`src/rtl/pipe_ctrl_pkg.sv`:
```
// Shared definitions for the pipeline hazard controller: state encoding,
// default timing parameters and the stage-enable bundle layout.
package pipe_ctrl_pkg;

   localparam logic [1:0] ST_RUN      = 2'd0;
   localparam logic [1:0] ST_MEM_WAIT = 2'd1;
   localparam logic [1:0] ST_MUL_WAIT = 2'd2;
   localparam logic [1:0] ST_FLUSH    = 2'd3;

   localparam int DEF_FLUSH_CYCLES = 1;
   localparam int DEF_MAX_WAIT     = 64;

   // Bit order runs front to back along the pipe: pc is the MSB.
   typedef struct packed {
      logic pc;
      logic ifid;
      logic idex;
      logic exmem;
      logic memwb;
   } stage_en_t;

   localparam stage_en_t EN_NONE   = 5'b00000;
   localparam stage_en_t EN_ALL    = 5'b11111;
   localparam stage_en_t EN_FREEZE = 5'b00111;

endpackage

```
`src/rtl/pipeline_hazard_controller_sat_counter.sv`:
```
// Saturating up-counter used for the stall and flush performance counters.
module sat_counter #(
   parameter int W = 16
) (
   input  logic         clk,
   input  logic         rst_n,
   input  logic         inc,
   output logic [W-1:0] count
);

   logic [W-1:0] count_q;

   // NOTE: sequential state uses non-blocking assignments so every flop samples pre-edge values.
   always_ff @(posedge clk or negedge rst_n) begin
      if (!rst_n) begin
         count_q <= '0;
      end else if (inc && (count_q != {W{1'b1}})) begin
         count_q <= count_q + W'(1);
      end
   end

   assign count = count_q;

endmodule

```
`src/rtl/pipeline_hazard_controller.sv`:
```
// Stall/flush sequencer for the 5-stage pipeline: drives stage enables, IF/ID
// flush and ID/EX bubble, tracks memory/multiplier waits with a watchdog.
module pipeline_hazard_controller
   import pipe_ctrl_pkg::*;
#(
   parameter int FLUSH_CYCLES = DEF_FLUSH_CYCLES,
   parameter int MAX_WAIT     = DEF_MAX_WAIT,
   parameter int CNT_W        = 16
) (
   input  logic             clk,
   input  logic             rst_n,
   input  logic             freeze,
   input  logic             branch_taken,
   input  logic             dmem_req,
   input  logic             dmem_ack,
   input  logic             mul_start,
   input  logic             mul_done,
   input  logic             err_clr,
   output logic             pc_en,
   output logic             ifid_en,
   output logic             idex_en,
   output logic             exmem_en,
   output logic             memwb_en,
   output logic             ifid_flush,
   output logic             idex_bubble,
   output logic [1:0]       state,
   output logic             timeout_err,
   output logic [CNT_W-1:0] stall_cycles,
   output logic [CNT_W-1:0] flush_events
);

   localparam int WCW = $clog2(MAX_WAIT + 1);

   logic [1:0]     state_q, state_d;
   logic [1:0]     flush_remain_q, flush_remain_d;
   logic [WCW-1:0] wait_cnt_q, wait_cnt_d;
   logic           timeout_err_q, timeout_err_d;

   stage_en_t en;
   logic      flush_c, bubble_c, branch_acc, set_err, release_c, done;

   // NOTE: every always_comb output gets a default first so no path can infer a latch.
   always_comb begin
      en             = EN_NONE;
      flush_c        = 1'b0;
      bubble_c       = 1'b0;
      branch_acc     = 1'b0;
      set_err        = 1'b0;
      release_c      = 1'b0;
      done           = 1'b0;
      state_d        = state_q;
      flush_remain_d = flush_remain_q;
      wait_cnt_d     = wait_cnt_q;

      case (state_q)
         ST_RUN: begin
            if (dmem_req && !dmem_ack) begin
               state_d    = ST_MEM_WAIT;
               wait_cnt_d = WCW'(1);
            end else if (mul_start && !mul_done) begin
               state_d    = ST_MUL_WAIT;
               wait_cnt_d = WCW'(1);
            end else begin
               release_c = 1'b1;
            end
         end
         ST_MEM_WAIT, ST_MUL_WAIT: begin
            done = (state_q == ST_MEM_WAIT) ? dmem_ack : mul_done;
            if (done) begin
               release_c = 1'b1;
            end else if (wait_cnt_q >= WCW'(MAX_WAIT)) begin
               release_c = 1'b1;
               set_err   = 1'b1;
            end else begin
               wait_cnt_d = wait_cnt_q + WCW'(1);
            end
         end
         default: begin
            // Wrong-path cycle: branch and freeze are ignored, only a memory stall interrupts.
            if (dmem_req && !dmem_ack) begin
               state_d    = ST_MEM_WAIT;
               wait_cnt_d = WCW'(1);
            end else begin
               en             = EN_ALL;
               flush_c        = 1'b1;
               bubble_c       = 1'b1;
               flush_remain_d = flush_remain_q - 2'd1;
               state_d        = (flush_remain_d == 2'd0) ? ST_RUN : ST_FLUSH;
            end
         end
      endcase

      // Release cycle of RUN or a wait: branch, then freeze, then free-running.
      if (release_c) begin
         wait_cnt_d = '0;
         if (branch_taken) begin
            en             = EN_ALL;
            flush_c        = 1'b1;
            bubble_c       = 1'b1;
            branch_acc     = 1'b1;
            flush_remain_d = 2'(FLUSH_CYCLES);
         end else if (freeze) begin
            en       = EN_FREEZE;
            bubble_c = 1'b1;
         end else begin
            en = EN_ALL;
         end
         state_d = (flush_remain_d != 2'd0) ? ST_FLUSH : ST_RUN;
      end

      if (set_err) begin
         timeout_err_d = 1'b1;
      end else if (err_clr) begin
         timeout_err_d = 1'b0;
      end else begin
         timeout_err_d = timeout_err_q;
      end
   end

   always_ff @(posedge clk or negedge rst_n) begin
      if (!rst_n) begin
         state_q        <= ST_RUN;
         flush_remain_q <= 2'd0;
         wait_cnt_q     <= '0;
         timeout_err_q  <= 1'b0;
      end else begin
         state_q        <= state_d;
         flush_remain_q <= flush_remain_d;
         wait_cnt_q     <= wait_cnt_d;
         timeout_err_q  <= timeout_err_d;
      end
   end

   assign pc_en       = rst_n & en.pc;
   assign ifid_en     = rst_n & en.ifid;
   assign idex_en     = rst_n & en.idex;
   assign exmem_en    = rst_n & en.exmem;
   assign memwb_en    = rst_n & en.memwb;
   assign ifid_flush  = rst_n & flush_c;
   assign idex_bubble = rst_n & bubble_c;
   assign state       = state_q;
   assign timeout_err = timeout_err_q;

   sat_counter #(.W(CNT_W)) u_stall_cnt (
      .clk   (clk),
      .rst_n (rst_n),
      .inc   (!pc_en),
      .count (stall_cycles)
   );

   sat_counter #(.W(CNT_W)) u_flush_cnt (
      .clk   (clk),
      .rst_n (rst_n),
      .inc   (branch_acc),
      .count (flush_events)
   );

endmodule
```
`config.mk`:
```
export PLATFORM = ihp-sg13g2
export DESIGN_NAME = pipeline_hazard_controller
export DESIGN_NICKNAME = d
export VERILOG_FILES = /design/src/rtl/pipe_ctrl_pkg.sv /design/src/rtl/pipeline_hazard_controller_sat_counter.sv /design/src/rtl/pipeline_hazard_controller.sv
export SDC_FILE = /design/constraint.sdc
export NUM_CORES = 1
export LEC_CHECK = 0
export BUFFER_PORTS_ARGS = -buffer_cell sg13g2_buf_2
export CAP_MARGIN = 25
export CORE_AREA = 18 18 105 108
export DETAILED_ROUTE_END_ITERATION = 8
export DIE_AREA = 0 0 123 126
export PLACE_DENSITY = 0.84
export SETUP_SLACK_MARGIN = 0.15
export SLEW_MARGIN = 25
export SYNTH_ARGS = -nofsm -noshare
export SYNTH_HDL_FRONTEND = slang
export SYNTH_SLANG_ARGS = --single-unit
```
`constraint.sdc`:
```
create_clock -name clk -period 1.6 [get_ports clk]
set_input_delay 0.08 -clock clk [delete_from_list [all_inputs] [get_ports clk]]
set_output_delay 0.08 -clock clk [all_outputs]
set_load 0.01 [all_outputs]
```
`ihp-sg13g2_excerpts/config.mk`:
```
# From ihp-sg13g2/config.mk (excerpt)
# A value set with ?= is a default, which the design's own settings replace.
export DONT_USE_CELLS += \
sg13g2_lgcp_1 \
sg13g2_sighold \
sg13g2_slgcp_1 \
sg13g2_dfrbp_2
export IO_PLACER_V ?= Metal2
export IO_PLACER_H ?= Metal3
export MIN_ROUTING_LAYER    ?= Metal2
export MAX_ROUTING_LAYER    ?= Metal5
```
`ihp-sg13g2_excerpts/tech.lef`:
```
# From ihp-sg13g2/lef/sg13g2_tech.lef (excerpt)
LAYER Metal1
  TYPE ROUTING ;
  DIRECTION HORIZONTAL ;
  PITCH 0.42 ;
  WIDTH 0.16 ;
END Metal1
LAYER Metal2
  TYPE ROUTING ;
  DIRECTION VERTICAL ;
  PITCH 0.48 ;
  WIDTH 0.20 ;
END Metal2
LAYER Metal3
  TYPE ROUTING ;
  DIRECTION HORIZONTAL ;
  PITCH 0.42 ;
  WIDTH 0.20 ;
END Metal3
LAYER Metal4
  TYPE ROUTING ;
  DIRECTION VERTICAL ;
  PITCH 0.48 ;
  WIDTH 0.20 ;
END Metal4
LAYER Metal5
  TYPE ROUTING ;
  DIRECTION HORIZONTAL ;
  PITCH 0.42 ;
  WIDTH 0.20 ;
END Metal5
# From ihp-sg13g2/lef/sg13g2_stdcell.lef (excerpt)
SITE CoreSite
  CLASS CORE ;
  SIZE 0.48 BY 3.78 ;
END CoreSite
```
`ihp-sg13g2_excerpts/setRC.tcl`:
```
# From ihp-sg13g2/setRC.tcl (excerpt)
# Resistance in kohm and capacitance in pF, per um of wire. Final timing uses extracted values instead.
set_layer_rc -layer Metal2 -resistance 2.53519E-03 -capacitance 1.69121E-04
set_layer_rc -layer Metal3 -resistance 1.54329E-03 -capacitance 1.82832E-04
set_layer_rc -layer Metal4 -resistance 6.31424E-04 -capacitance 1.66454E-04
set_layer_rc -layer Metal5 -resistance 6.84051E-04 -capacitance 8.57431E-05
set_wire_rc -signal -resistance 2.07259E-03 -capacitance 1.73072E-04
set_wire_rc -clock -resistance 2.48603E-03 -capacitance 1.44812E-04
```
`ihp-sg13g2_excerpts/cells.lib`:
```
/* An excerpt, not the whole library; the values are those that the flow read. It holds, for a
   selection of cell families, the type with the most total area after synthesis of the first run.
   It also covers part of the worst setup path after layout of the first run. Delay tables are given
   for some arcs of that path. Of an arc's conditions, only those that set its delay on the path are
   kept. The other tables are samples, cut to their first index points. Everything else is left out.
   */
/* ihp-sg13g2/lib/sg13g2_stdcell_typ_1p20V_25C.lib */
library (sg13g2_stdcell_typ_1p20V_25C) {
  delay_model : table_lookup;
  capacitive_load_unit (1,pf);
  leakage_power_unit : "1pW";
  time_unit : "1ns";
  voltage_unit : "1V";
  nom_temperature : 25;
  nom_voltage : 1.2;
  operating_conditions (sg13g2_stdcell_typ_1p20V_25C) {
    process : 1;
    temperature : 25;
    voltage : 1.2;
  }
  power_lut_template (POWER_7x7ds1) {
    variable_1 : input_transition_time;
    variable_2 : total_output_net_capacitance;
  }
  lu_table_template (TIMING_DELAY_7x7ds1) {
    variable_1 : input_net_transition;
    variable_2 : total_output_net_capacitance;
  }
  power_lut_template (passive_POWER_7x1ds1) {
    variable_1 : input_transition_time;
  }
  cell (sg13g2_a22oi_1) {
    area : 10.8486;
    pin (Y) {
      direction : "output";
      function : "!((A1*A2)+(B1*B2))";
      max_capacitance : 0.3;
      timing () {
        related_pin : "A2";
        timing_sense : negative_unate;
        timing_type : combinational;
        when : "(A1 * B1)";
        cell_fall (TIMING_DELAY_7x7ds1) {
          index_1 ("0.0186, 0.0966, 0.174, 0.3294, 0.6408, 1.263, 2.5074");
          index_2 ("0.001, 0.0234, 0.039, 0.0648, 0.108, 0.18, 0.3");
          values ( \
            "0.0483823, 0.143352, 0.207556, 0.313234, 0.489833, 0.783476, 1.27286", \
            "0.0785711, 0.180684, 0.24529, 0.35105, 0.527692, 0.821877, 1.31111", \
            "0.0991092, 0.213344, 0.280313, 0.387183, 0.563914, 0.857796, 1.34772", \
            "0.128457, 0.267354, 0.341973, 0.455268, 0.635353, 0.929886, 1.41931", \
            "0.169431, 0.35269, 0.443231, 0.572798, 0.768603, 1.07312, 1.56514", \
            "0.22376, 0.479604, 0.596449, 0.759849, 0.99071, 1.33081, 1.84813", \
            "0.296955, 0.653392, 0.818748, 1.03711, 1.3335, 1.7479, 2.33821" \
          );
        }
      }
    }
    pin (A1) {
      direction : "input";
      capacitance : 0.00310361;
    }
    pin (A2) {
      direction : "input";
      capacitance : 0.00309569;
    }
    pin (B1) {
      direction : "input";
      capacitance : 0.00303787;
    }
    pin (B2) {
      direction : "input";
      capacitance : 0.00301539;
    }
  }
  cell (sg13g2_dfrbpq_1) {
    area : 48.9888;
    cell_leakage_power : 510.516;
    pin (Q) {
      direction : "output";
      function : "IQ";
      max_capacitance : 0.3;
    }
    pin (CLK) {
      direction : "input";
      capacitance : 0.00276968;
      internal_power () {
        rise_power (passive_POWER_7x1ds1) {
          index_1 ("0.0186, 0.0966");
          values ( \
            "0.0110468, 0.0106605" \
          );
        }
      }
    }
    pin (D) {
      direction : "input";
      capacitance : 0.00141962;
    }
    pin (RESET_B) {
      direction : "input";
      capacitance : 0.00508666;
    }
    ff (IQ,IQN) {
      clear : "RESET_B'";
      clocked_on : "CLK";
      next_state : "D";
    }
  }
  cell (sg13g2_nand2_1) {
    area : 7.2576;
    cell_leakage_power : 81.2456;
    pin (Y) {
      direction : "output";
      function : "!(A*B)";
      max_capacitance : 0.3;
    }
    pin (A) {
      direction : "input";
      capacitance : 0.00288593;
    }
    pin (B) {
      direction : "input";
      capacitance : 0.00297812;
    }
  }
  cell (sg13g2_nor2b_2) {
    area : 12.7008;
    pin (Y) {
      direction : "output";
      function : "!(A+!B_N)";
      max_capacitance : 0.6;
      timing () {
        related_pin : "B_N";
        timing_sense : positive_unate;
        timing_type : combinational;
        cell_rise (TIMING_DELAY_7x7ds1) {
          index_1 ("0.0186, 0.0966, 0.174, 0.3294, 0.6408, 1.263, 2.5074");
          index_2 ("0.001, 0.0468, 0.078, 0.1296, 0.216, 0.36, 0.6");
          values ( \
            "0.0785573, 0.213982, 0.30378, 0.452294, 0.700361, 1.11411, 1.80351", \
            "0.116584, 0.252127, 0.34221, 0.490906, 0.739416, 1.15316, 1.84362", \
            "0.14183, 0.278166, 0.368214, 0.51686, 0.765546, 1.17908, 1.86885", \
            "0.178896, 0.316831, 0.406917, 0.555457, 0.803968, 1.21797, 1.90772", \
            "0.230183, 0.372619, 0.462722, 0.611102, 0.859727, 1.27363, 1.96328", \
            "0.299348, 0.451771, 0.541562, 0.690273, 0.938432, 1.35275, 2.04218", \
            "0.39223, 0.563752, 0.653312, 0.801278, 1.05065, 1.46385, 2.15312" \
          );
        }
      }
    }
    pin (A) {
      direction : "input";
      capacitance : 0.00567165;
    }
    pin (B_N) {
      direction : "input";
      capacitance : 0.00268047;
    }
  }
  cell (sg13g2_xnor2_1) {
    area : 14.5152;
    cell_leakage_power : 194.767;
    pin (Y) {
      direction : "output";
      function : "!(A^B)";
      max_capacitance : 0.3;
      internal_power () {
        related_pin : "B";
        rise_power (POWER_7x7ds1) {
          index_1 ("0.0186, 0.0966");
          index_2 ("0.001, 0.0234");
          values ( \
            "0.00795466, 0.0079216", \
            "0.00761747, 0.00777512" \
          );
        }
      }
    }
    pin (A) {
      direction : "input";
      capacitance : 0.00562179;
    }
    pin (B) {
      direction : "input";
      capacitance : 0.00508831;
    }
  }
}
```
# Yosys cells after proc, flatten, opt, wreduce, memory -nomap -nowiden
# Cells that the tools add are included.
# op_classes
add_sub_neg	4
n_lt_le_gt_ge	1
n_eq_ne	8
muxes	43
n_bitwise	7
n_reduce_logical	16
# ops
operator	count
$mux 7	6
$add 16x1->16 const B	2
$ne 16x16->1 const B	2
$mux 5	5
$mux 2	11
$mux 1	18
$pmux 7 s2	1
$add 7x1->7 const B	1
$and 1x1->1	7
$ge 7x7->1 const B	1
$ne 3x3->1 const B	2
$logic_and 1x1->1	4
$logic_not 2->1	2
$ne 4x4->1 const B	1
$pmux 2 s2	1
$reduce_and 4->1	1
$reduce_bool 2->1	2
$reduce_bool 4->1	1
$logic_not 1->1	3
$reduce_or 3->1	1
$eq 2x1->1 const B	1
$eq 2x2->1 const B	1
$ne 2x2->1 const B	1
$pmux 1 s2	1
other kinds (3)	3
# word_totals
register_bits	44
out_inout_bits	42

# Depth between registers and ports, before layout
# Gate-level depths: netlist of the first run.
# depth
word_depth	9
ltp_mapped	8

# By module
# A second synthesis of the first run with hierarchy kept.
# hier_totals
hier_cells	233
hier_area_um2	4055.0
# by_module_without_submodules
module	instances	cells_each	area_per_inst_um2	seq_area_each_um2
sat_counter	2	68	1320.8	783.8
pipeline_hazard_controller	1	97	1413.3	587.9

# Worst setup path after synthesis of the first run
# Ideal clock, no wire load.
# synth_timing
path_type	register -> register
start	register state_q[1], in the netlist state[1]
end	register u_flush_cnt.count_q[6], in the netlist u_flush_cnt.count[6]
setup_ns	0.123
t_arrival_ns	1.298
required_time_ns	1.477
path_slack_ns	0.178
stages_incl_launch_ff	9
n_path_buf	2
synth_period_minus_slack_ns	1.422
path_cell_list	dfrbpq_1 > buf_16 > nor2b_2 > a22oi_1 > a221oi_1 > and2_1 > buf_8 > nand4_1 > xnor2_1
# synth_via
elab_chain_cells	6
elab_cells_between_ends	9
cone_classes	eq/ne (2); mux (4); reduce/logical (3)
# synth_lines
item	line	text
start, declared	pipeline_hazard_controller.sv:34	logic [1:0] state_q, state_d;
start signal, assigned	pipeline_hazard_controller.sv:127	state_q <= state_d;
$eq 2x1->1	pipeline_hazard_controller.sv:55, pipeline_hazard_controller.sv:68	
$mux 1	pipeline_hazard_controller.sv:68	done = (state_q == ST_MEM_WAIT) ? dmem_ack : mul_done;
$mux 1	pipeline_hazard_controller.sv:69	if (done) begin
$pmux 1 s2 (*)	pipeline_hazard_controller.sv:55	case (state_q)
$mux 1 (*)	pipeline_hazard_controller.sv:94	if (release_c) begin
$logic_and 1x1->1 (*)	pipeline_hazard_controller_sat_counter.sv:17	end else if (inc && (count_q != {W{1'b1}})) begin
end signal, assigned	pipeline_hazard_controller_sat_counter.sv:18	count_q <= count_q + W'(1);
end, declared	pipeline_hazard_controller_sat_counter.sv:11	logic [W-1:0] count_q;
# Every way passes the cells marked *; elsewhere a longest branch is shown, timed or not.
# A chain may end at the register's enable or synchronous reset.

# Worst setup path in the final report of the first run
# Same ends and word-level chain as after synthesis.

# The excerpt's cells in the synthesized netlist of the first run
# synth_cell_usage
cell_type	count	total_area_um2
dfrbpq_1	44	2155.5
xnor2_1	24	348.4
nand2_1	23	166.9
a22oi_1	3	32.5
nor2b_2	1	12.7
types not in the excerpt (24)	124	1271.9
all cells	219	3987.9

# Worst setup path after layout of the first run, arc by arc
# Extracted parasitics: loads include the wires, and delays are computed at the effective capacitance, not at the whole load.
# layout_path_start
path_type	register -> register
launch_clk_at_ns	0.2277
# layout_arcs
cell_type	arc	edges	input_wire_delay_ns	input_slew_ns	load_pF	cell_delay_ns
dfrbpq_1	CLK to Q	rise to rise	0.0000	0.0472	0.0176	0.2186
nor2b_2	B_N to Y	rise to rise	0.0000	0.0793	0.0198	0.1637
a22oi_1	A2 to Y	rise to fall	0.0003	0.1022	0.0190	0.1629
a221oi_1	A1 to Y	fall to rise	0.0002	0.1343	0.0138	0.2612
and2_2	B to X	rise to rise	0.0003	0.2346	0.0348	0.2189
nand4_1	D to Y	rise to fall	0.0006	0.0893	0.0057	0.1443
xnor2_1	B to Y	fall to fall	0.0000	0.1127	0.0019	0.1122
# layout_capture
t_arrival_ns	1.5110
required_time_ns	1.7114
path_slack_ns	0.2005

==> results of run 1 <==
## layout make-up
cell class                      instances  area share
Sequential cell                        44       0.465
Multi-Input combinational cell        153       0.352
Timing Repair Buffer                   72       0.135
Clock buffer                            9      0.0282
Inverter                               13      0.0153
Clock inverter                          4     0.00470
## routing by layer
| metal | up-vias | GRT usage | part of all wire |
|---|---|---|---|
| Metal1 | 916 | - | - |
| Metal2 | 789 | 0.178 | 0.58 |
| Metal3 | 30 | 0.0861 | 0.41 |
| Metal4 | 0 | 0 | 0.015 |
| Metal5 | - | 0 | 0 |
## power breakdown
| part | internal [mW] | switching [mW] | total (mW) |
|---|---|---|---|
| clock | 0.214 | 0.238 | 0.452 |
| combinational | 0.400 | 0.419 | 0.819 |
| sequential | 1.79 | 0.157 | 1.94 |
## cell usage in the layout, fill, tap and decap left out
master / instances
buf_4: 10
a221oi_1: 1
or4_1: 2
nor4_1: 2
nand3_1: 14
buf_1: 19
a21o_2: 2
dfrbpq_1: 44
or2_2: 2
a22oi_1: 3
mux2_1: 2
buf_2: 52
nor2b_1: 5
o21ai_1: 6
a21o_1: 1
nor2_2: 1
and4_1: 2
nor3_2: 1
nor4_2: 1
and3_1: 4
and2_1: 4
nand4_1: 8
nand2b_1: 4
nor2_1: 17
nor3_1: 3
xnor2_1: 24
a21oi_2: 1
inv_1: 17
and2_2: 1
nand2_1: 23
nor2b_2: 1
xor2_1: 9
a21oi_1: 9
## metrics by stage
stage | util | std cells | cell area (µm²) | worst slack, ns
3_3_place_gp | 0.583 | 273 | 4380 | 0.216
4_1_cts | 0.604 | 286 | 4540 | 0.155
3_5_place_dp | 0.583 | 273 | 4380 | 0.160
6_report | 0.617 | 295 | 4630 | 0.200
2_1_floorplan | - | 219 | 3990 | 0.178
5_1_grt | 0.617 | 295 | 4630 | 0.126
## worst max-delay path: stages (launching register included)
cell	delay, ns
dfrbpq_1	0.22
nor2b_2	0.16
a22oi_1	0.16
a221oi_1	0.26
and2_2	0.22
nand4_1	0.14
xnor2_1	0.11
## logic make-up (layout without fill, tap and decap cells)
kind of cell / count (synthesis) / count (layout)
AO/OA/AOI/OAI: 23 / 23
flip-flops: 44 / 44
AND/OR/NAND/NOR: 95 / 95
XOR/XNOR: 33 / 33
multiplexers: 2 / 2
buffers and inverters: 22 / 98
## worst paths after layout
| path | start | slack, ns | cells after the start | to |
|---|---|---|---|---|
| max | state[1] | 0.20 | 6 | u_flush_cnt.count[6] |
| min | err_clr | 0.04 | 3 | timeout_err |
| max reg2reg | state[1] | 0.20 | 6 | u_flush_cnt.count[6] |
| min reg2reg | u_flush_cnt.count[6] | 0.30 | 1 | u_flush_cnt.count[6] |
| max in group asynchronous | rst_n | 0.98 | 3 | flush_remain_q[1] |
| min in group asynchronous | rst_n | 0.08 | 1 | u_flush_cnt.count[12] |
## what timing repair did
action / 4_1_cts / 5_1_grt
pin swaps: 0 / 4
gates resized for setup: 1 / 5
setup buffers: 0 / 9
setup endpoints to repair: 1 / 24
## flip-flops by register name, summed over array words and instances, names as in the netlist
signal	flops
u_stall_cnt.count	16
wait_cnt_q	7
flush_remain_q	2
u_flush_cnt.count	16
state	2
timeout_err	1
==> run_results.csv, run 1 <==
group,metric,value,unit
synthesis,synth_cells,219,
drt,detail_route.vias_per_cell,5.88,
pwr,p_leak,208,nW
synthesis,synth_xor_xnor_area_share,0.120,
timing,setup_violations,0,
synthesis,ys_top_cells_by_area,"dfrbpq_1 54%, xnor2_1 8.7%, nand2_1 4.2%, nor2_1 3.3%, xor2_1 3.3%",
pwr,power,3.21,mW
final_layout,area_growth,16.2,%
synthesis,synth_area,3990,µm²
synthesis,synth-compound-area-share,0.0591,
timing,setup_tns,0,ns
drt,drcViolationCount,0,
critical_path,crit_path_end_kind,"register",
drt,num_vias,1735,
synthesis,ys_top_cells_by_count,"44 x dfrbpq_1, 24 x xnor2_1, 23 x nand2_1",
cts,clkTransAtPathRegs,0.05,ns
final_layout,multi_input_area,1630,µm²
synthesis,yosysUniqueCellTypes,29,
timing,maxSlewViolCount,0,
timing,fin_skew,0.00642,ns
synthesis,synth_most_common_cell,"dfrbpq_1",
final_layout,fill_cells,379,
place,gp_congestion,0.509,
pwr,cellPowerDensity,694,nW/µm²
critical_path,start_kind,"register",
drt,wl,6.95,mm
synthesis,synthFlopType,"dfrbpq_1",
timing,hold_slack,0.0442,ns
die,chipHeight,126,µm
critical_path,arrival,1.51,ns
cts,clk_path_buf_depth,2,
timing,relSlewSlack,0.906,
job,cap_violations,0,
timing,rsz0062_at_grt,"true",
global_route,grt_pass1_wl,10.9,mm
global_route,grt_pass1_vias,1727,
cts,cts.sinks,44,
critical_path,worstPathRequired,1.71,ns
place,port_buffers,50,
drt,drt-metal2-wl,4.01,mm
place,dp_hpwl,5.36,mm
global_route,grt_overflow_total,0,
cts,postCtsHoldBufs,0,
synthesis,synth_comb_area_leader,"simple AND/OR/NAND/NOR gates",
timing,worstMarginPinSlew,0.235,ns
status,outcome,"finished, final reports clean",
cts,ctsHtreeMaxLevel,3,
synthesis,yosysWarnings,1,
synthesis,syn_avg_cell_area,18.2,µm²
synthesis,yosys-mux-area-fraction,0.00910,
pwr,ir_drop,10.5,mV
synthesis,synth_top_cell_by_area,"dfrbpq_1",
timing,drv_fanout,0,
synthesis,yosys_register_bits,44,
die,ioPinCount,51,
final_layout,final_nets,302,
die,floorplan.tapcells,0,
final_layout,n_antenna_cell,0,
cts,cts_root_buffer,"buf_4",
cts,numCtsBuffers,9,
die,dieArea,15500,µm²
die,die_w,123,µm
drt,wl_per_cell,23.6,µm
min_path,hold_path_class,"in -> reg",
synthesis,syn-num-nets,228,
global_route,antenna_found_initial,0,
synthesis,synth_top_area_frac,0.541,
die,initial_utilization,0.531,
timing,period_minus_slack,1.40,ns
drt,dr_wl_metal3,2.83,mm
cts,cts_tree,"built",
global_route,grt_max_degree,9,
drt,first_pass_iters,4,
final_layout,drive_above_1_share,0.244,
drt,dr_wl_metal4,107,µm
global_route,grt.total_usage,0.0627,
die,core,7510,µm²
final_layout,seq_area,2160,µm²
drt,drt_iter0_drc,180,
drt,ant_nets,0,
synthesis,yosys.area_share.simple,0.213,
critical_path,worstSetupPathType,"reg -> reg",
timing,max_freq,0.715,GHz
synthesis,synth_seq_area_share,0.541,
timing,finalCritPeriodShare,0.875,
timing,hold_viol,0,
cts,insertion_delay,0.23,ns
critical_path,worst-path-max-fanout,7,
die,rows,23,
Note: power is estimated with default switching activity, not from simulation.
==> run 2: changes to the inputs <==
Settings changed: CORE_AREA 18 18 105 108 to 18 18 110 113, DIE_AREA 0 0 123 126 to 0 0 128 131, PLACE_DENSITY 0.84 to 0.79.
Clock period 1.6 ns to 1.14 ns, I/O delays scaled along.
==> run 2 against run 1 <==
  * The flow now finishes with violations (setup timing)
  * First-iteration DRC count decreased by 43%
  * Clock power rose by 50%
  * Routed wire length grew 16%
  * Via count grew 14%
  * Global-route usage increased by 0.32 points
  * Non-clock buffer count up 67
  * Largest power group unchanged
==> run_results.csv, run 2 (same netlist as run 1, synthesis figures left out) <==
group,metric,value,unit
status,outcome,"finished, violations left",
status,violations,"setup timing",
global_route,gr-usage-metal2,0.174,
critical_path,arrival,1.47,ns
critical_path,worstPathRequired,1.26,ns
global_route,grt_use_metal4,0.00219,
die,initial_utilization,0.479,
critical_path,r2r-start,"state[1]",
timing,finalCritPeriodShare,1.19,
min_path,hold_path_end,"timeout_err",
place,dp_hpwl,5.79,mm
pwr,cellPowerDensity,943,nW/µm²
final_layout,final_core_util,0.656,
critical_path,crit_path_end_kind,"register",
cts,cts_root_buffer,"buf_4",
global_route,grt_pass1_vias,1965,
timing,period_minus_slack,1.36,ns
timing,maxSlewViolCount,0,
place,post_dp_cell_area,4790,µm²
cts,clk_path_buf_depth,2,
timing,relSlewSlack,0.909,
drt,drt_iter0_drc,102,
drt,ant_nets,0,
global_route,grt_max_degree,9,
cts,cts_tree,"built",
global_route,grt_overflow_total,0,
drt,wl,8.07,mm
drt,num_vias,1976,
critical_path,worst_r2r_path_depth,10,
cts,clkTransAtPathRegs,0.05,ns
cts,insertion_delay,0.23,ns
critical_path,cp_common_cell,"buf_1",
die,rows,24,
drt,dr_wl_metal4,245,µm
final_layout,area_growth,36.8,%
timing,setup_violations,46,
drt,wl_per_cell,22.1,µm
die,floorplan.tapcells,0,
timing,worstMarginPinSlew,0.229,ns
timing,rsz0062_at_grt,"true",
drt,drt-metal2-wl,4.71,mm
die,die_w,128,µm
pwr,p_leak,215,nW
final_layout,final_common_cell,"buf_2",
die,core,8320,µm²
critical_path,r2r_end,"u_flush_cnt.count[2]",
place,port_buffers,50,
critical_path,worst-path-max-fanout,5,
pwr,ir_drop,6.78,mV
global_route,grt_pass1_wl,12.3,mm
drt,first_pass_iters,4,
final_layout,mostFrequentLayoutCells,"68 x buf_2, 64 x buf_1, 36 x dfrbpq_1",
cts,cts.sinks,44,
timing,fin_skew,0.00474,ns
min_path,hold_depth,3,
global_route,grt.total_usage,0.0659,
die,ioPinCount,51,
timing,hold_slack,0.0241,ns
critical_path,cp_slowest_cell,"a221oi_1",
critical_path,critPathBufInv,5,
critical_path,crit_chain,"buf_8, nor2_2, nand3_1, a221oi_1, buf_1, buf_1, buf_1, buf_2, nand3_1, xnor2_1",
timing,max_freq,0.737,GHz
timing,drv_fanout,0,
drt,dr_wl_metal3,3.12,mm
cts,ctsHtreeMaxLevel,3,
min_path,min_from,"err_clr",
timing,setup_tns,-7.05,ns
critical_path,critPathMaxStageDelay,0.22,ns
min_path,hold_path_class,"in -> reg",
cts,numCtsBuffers,9,
timing,worst_slack,-0.216,ns
timing,hold_viol,0,
pwr,power,5.14,mW
critical_path,worstSetupPathType,"reg -> reg",
place,gp_congestion,0.503,
final_layout,final_nets,369,
global_route,grt_util_metal3,0.0952,
die,chipHeight,131,µm
global_route,antenna_found_initial,0,
die,dieArea,16800,µm²
drt,detail_route.vias_per_cell,5.41,
drt,drcViolationCount,0,
final_layout,drive_above_1_share,0.362,
final_layout,n_antenna_cell,0,
critical_path,cp_top_family,"buffers and inverters",
global_route,grt.busiest_layer,"Metal2",
job,cap_violations,0,
final_layout,stdcell_area,5450,µm²
critical_path,r2r_slack,-0.22,ns
critical_path,start_kind,"register",
==> run 2: area by class of cell <==
cell class	instances	area, µm²
sequential	44	2170
fill	419	2860
timing repair buffer	139	1290
multi-input combinational	153	1750
clock inverter	4	21.8
inverter	13	72.6
clock buffer	12	152
==> run 2: stage by stage <==
stage,std cells,setup slack [ns]
after floorplan,219,-0.238
after global placement,320,-0.137
after detailed placement,320,-0.220
after CTS,353,-0.159
after global routing,365,-0.316
final,365,-0.216
==> run 2: power breakdown <==
part,internal [mW],switching [mW],total (mW)
clock,0.330,0.348,0.678
combinational,0.944,0.856,1.80
sequential,2.53,0.139,2.67
==> run 2: worst max path at each step <==
| stage | start | end | slack [ns] | depth (start not counted) |
|---|---|---|---|---|
| floorplan | state[1] | u_flush_cnt.count[6] | -0.24 | 8 |
| global placement | state[0] | u_flush_cnt.count[6] | -0.14 | 6 |
| detailed placement | state[1] | u_flush_cnt.count[6] | -0.22 | 7 |
| CTS | state[1] | u_flush_cnt.count[5] | -0.16 | 8 |
| global route | state[1] | u_flush_cnt.count[5] | -0.32 | 8 |
| finish | state[1] | u_flush_cnt.count[2] | -0.22 | 10 |
==> run 2: timing repair <==
item | in CTS | in global routing
hold buffers | 0 | 0
endpoints found under the hold margin | 0 | 0
pin swaps | 16 | 15
gates resized for setup | 32 | 20
setup endpoints to repair | 47 | 50
setup buffers | 17 | 12
==> run 2: routing by layer <==
layer   up-vias  share of wire
Metal1     1058              -
Metal2      879           0.58
Metal3       39           0.39
Metal4        0          0.030
Metal5        -              0
==> run 2: worst min-delay path, cell delays in order <==
cell      delay (ns)
buf_2           0.05
nand2b_1        0.06
o21ai_1         0.04
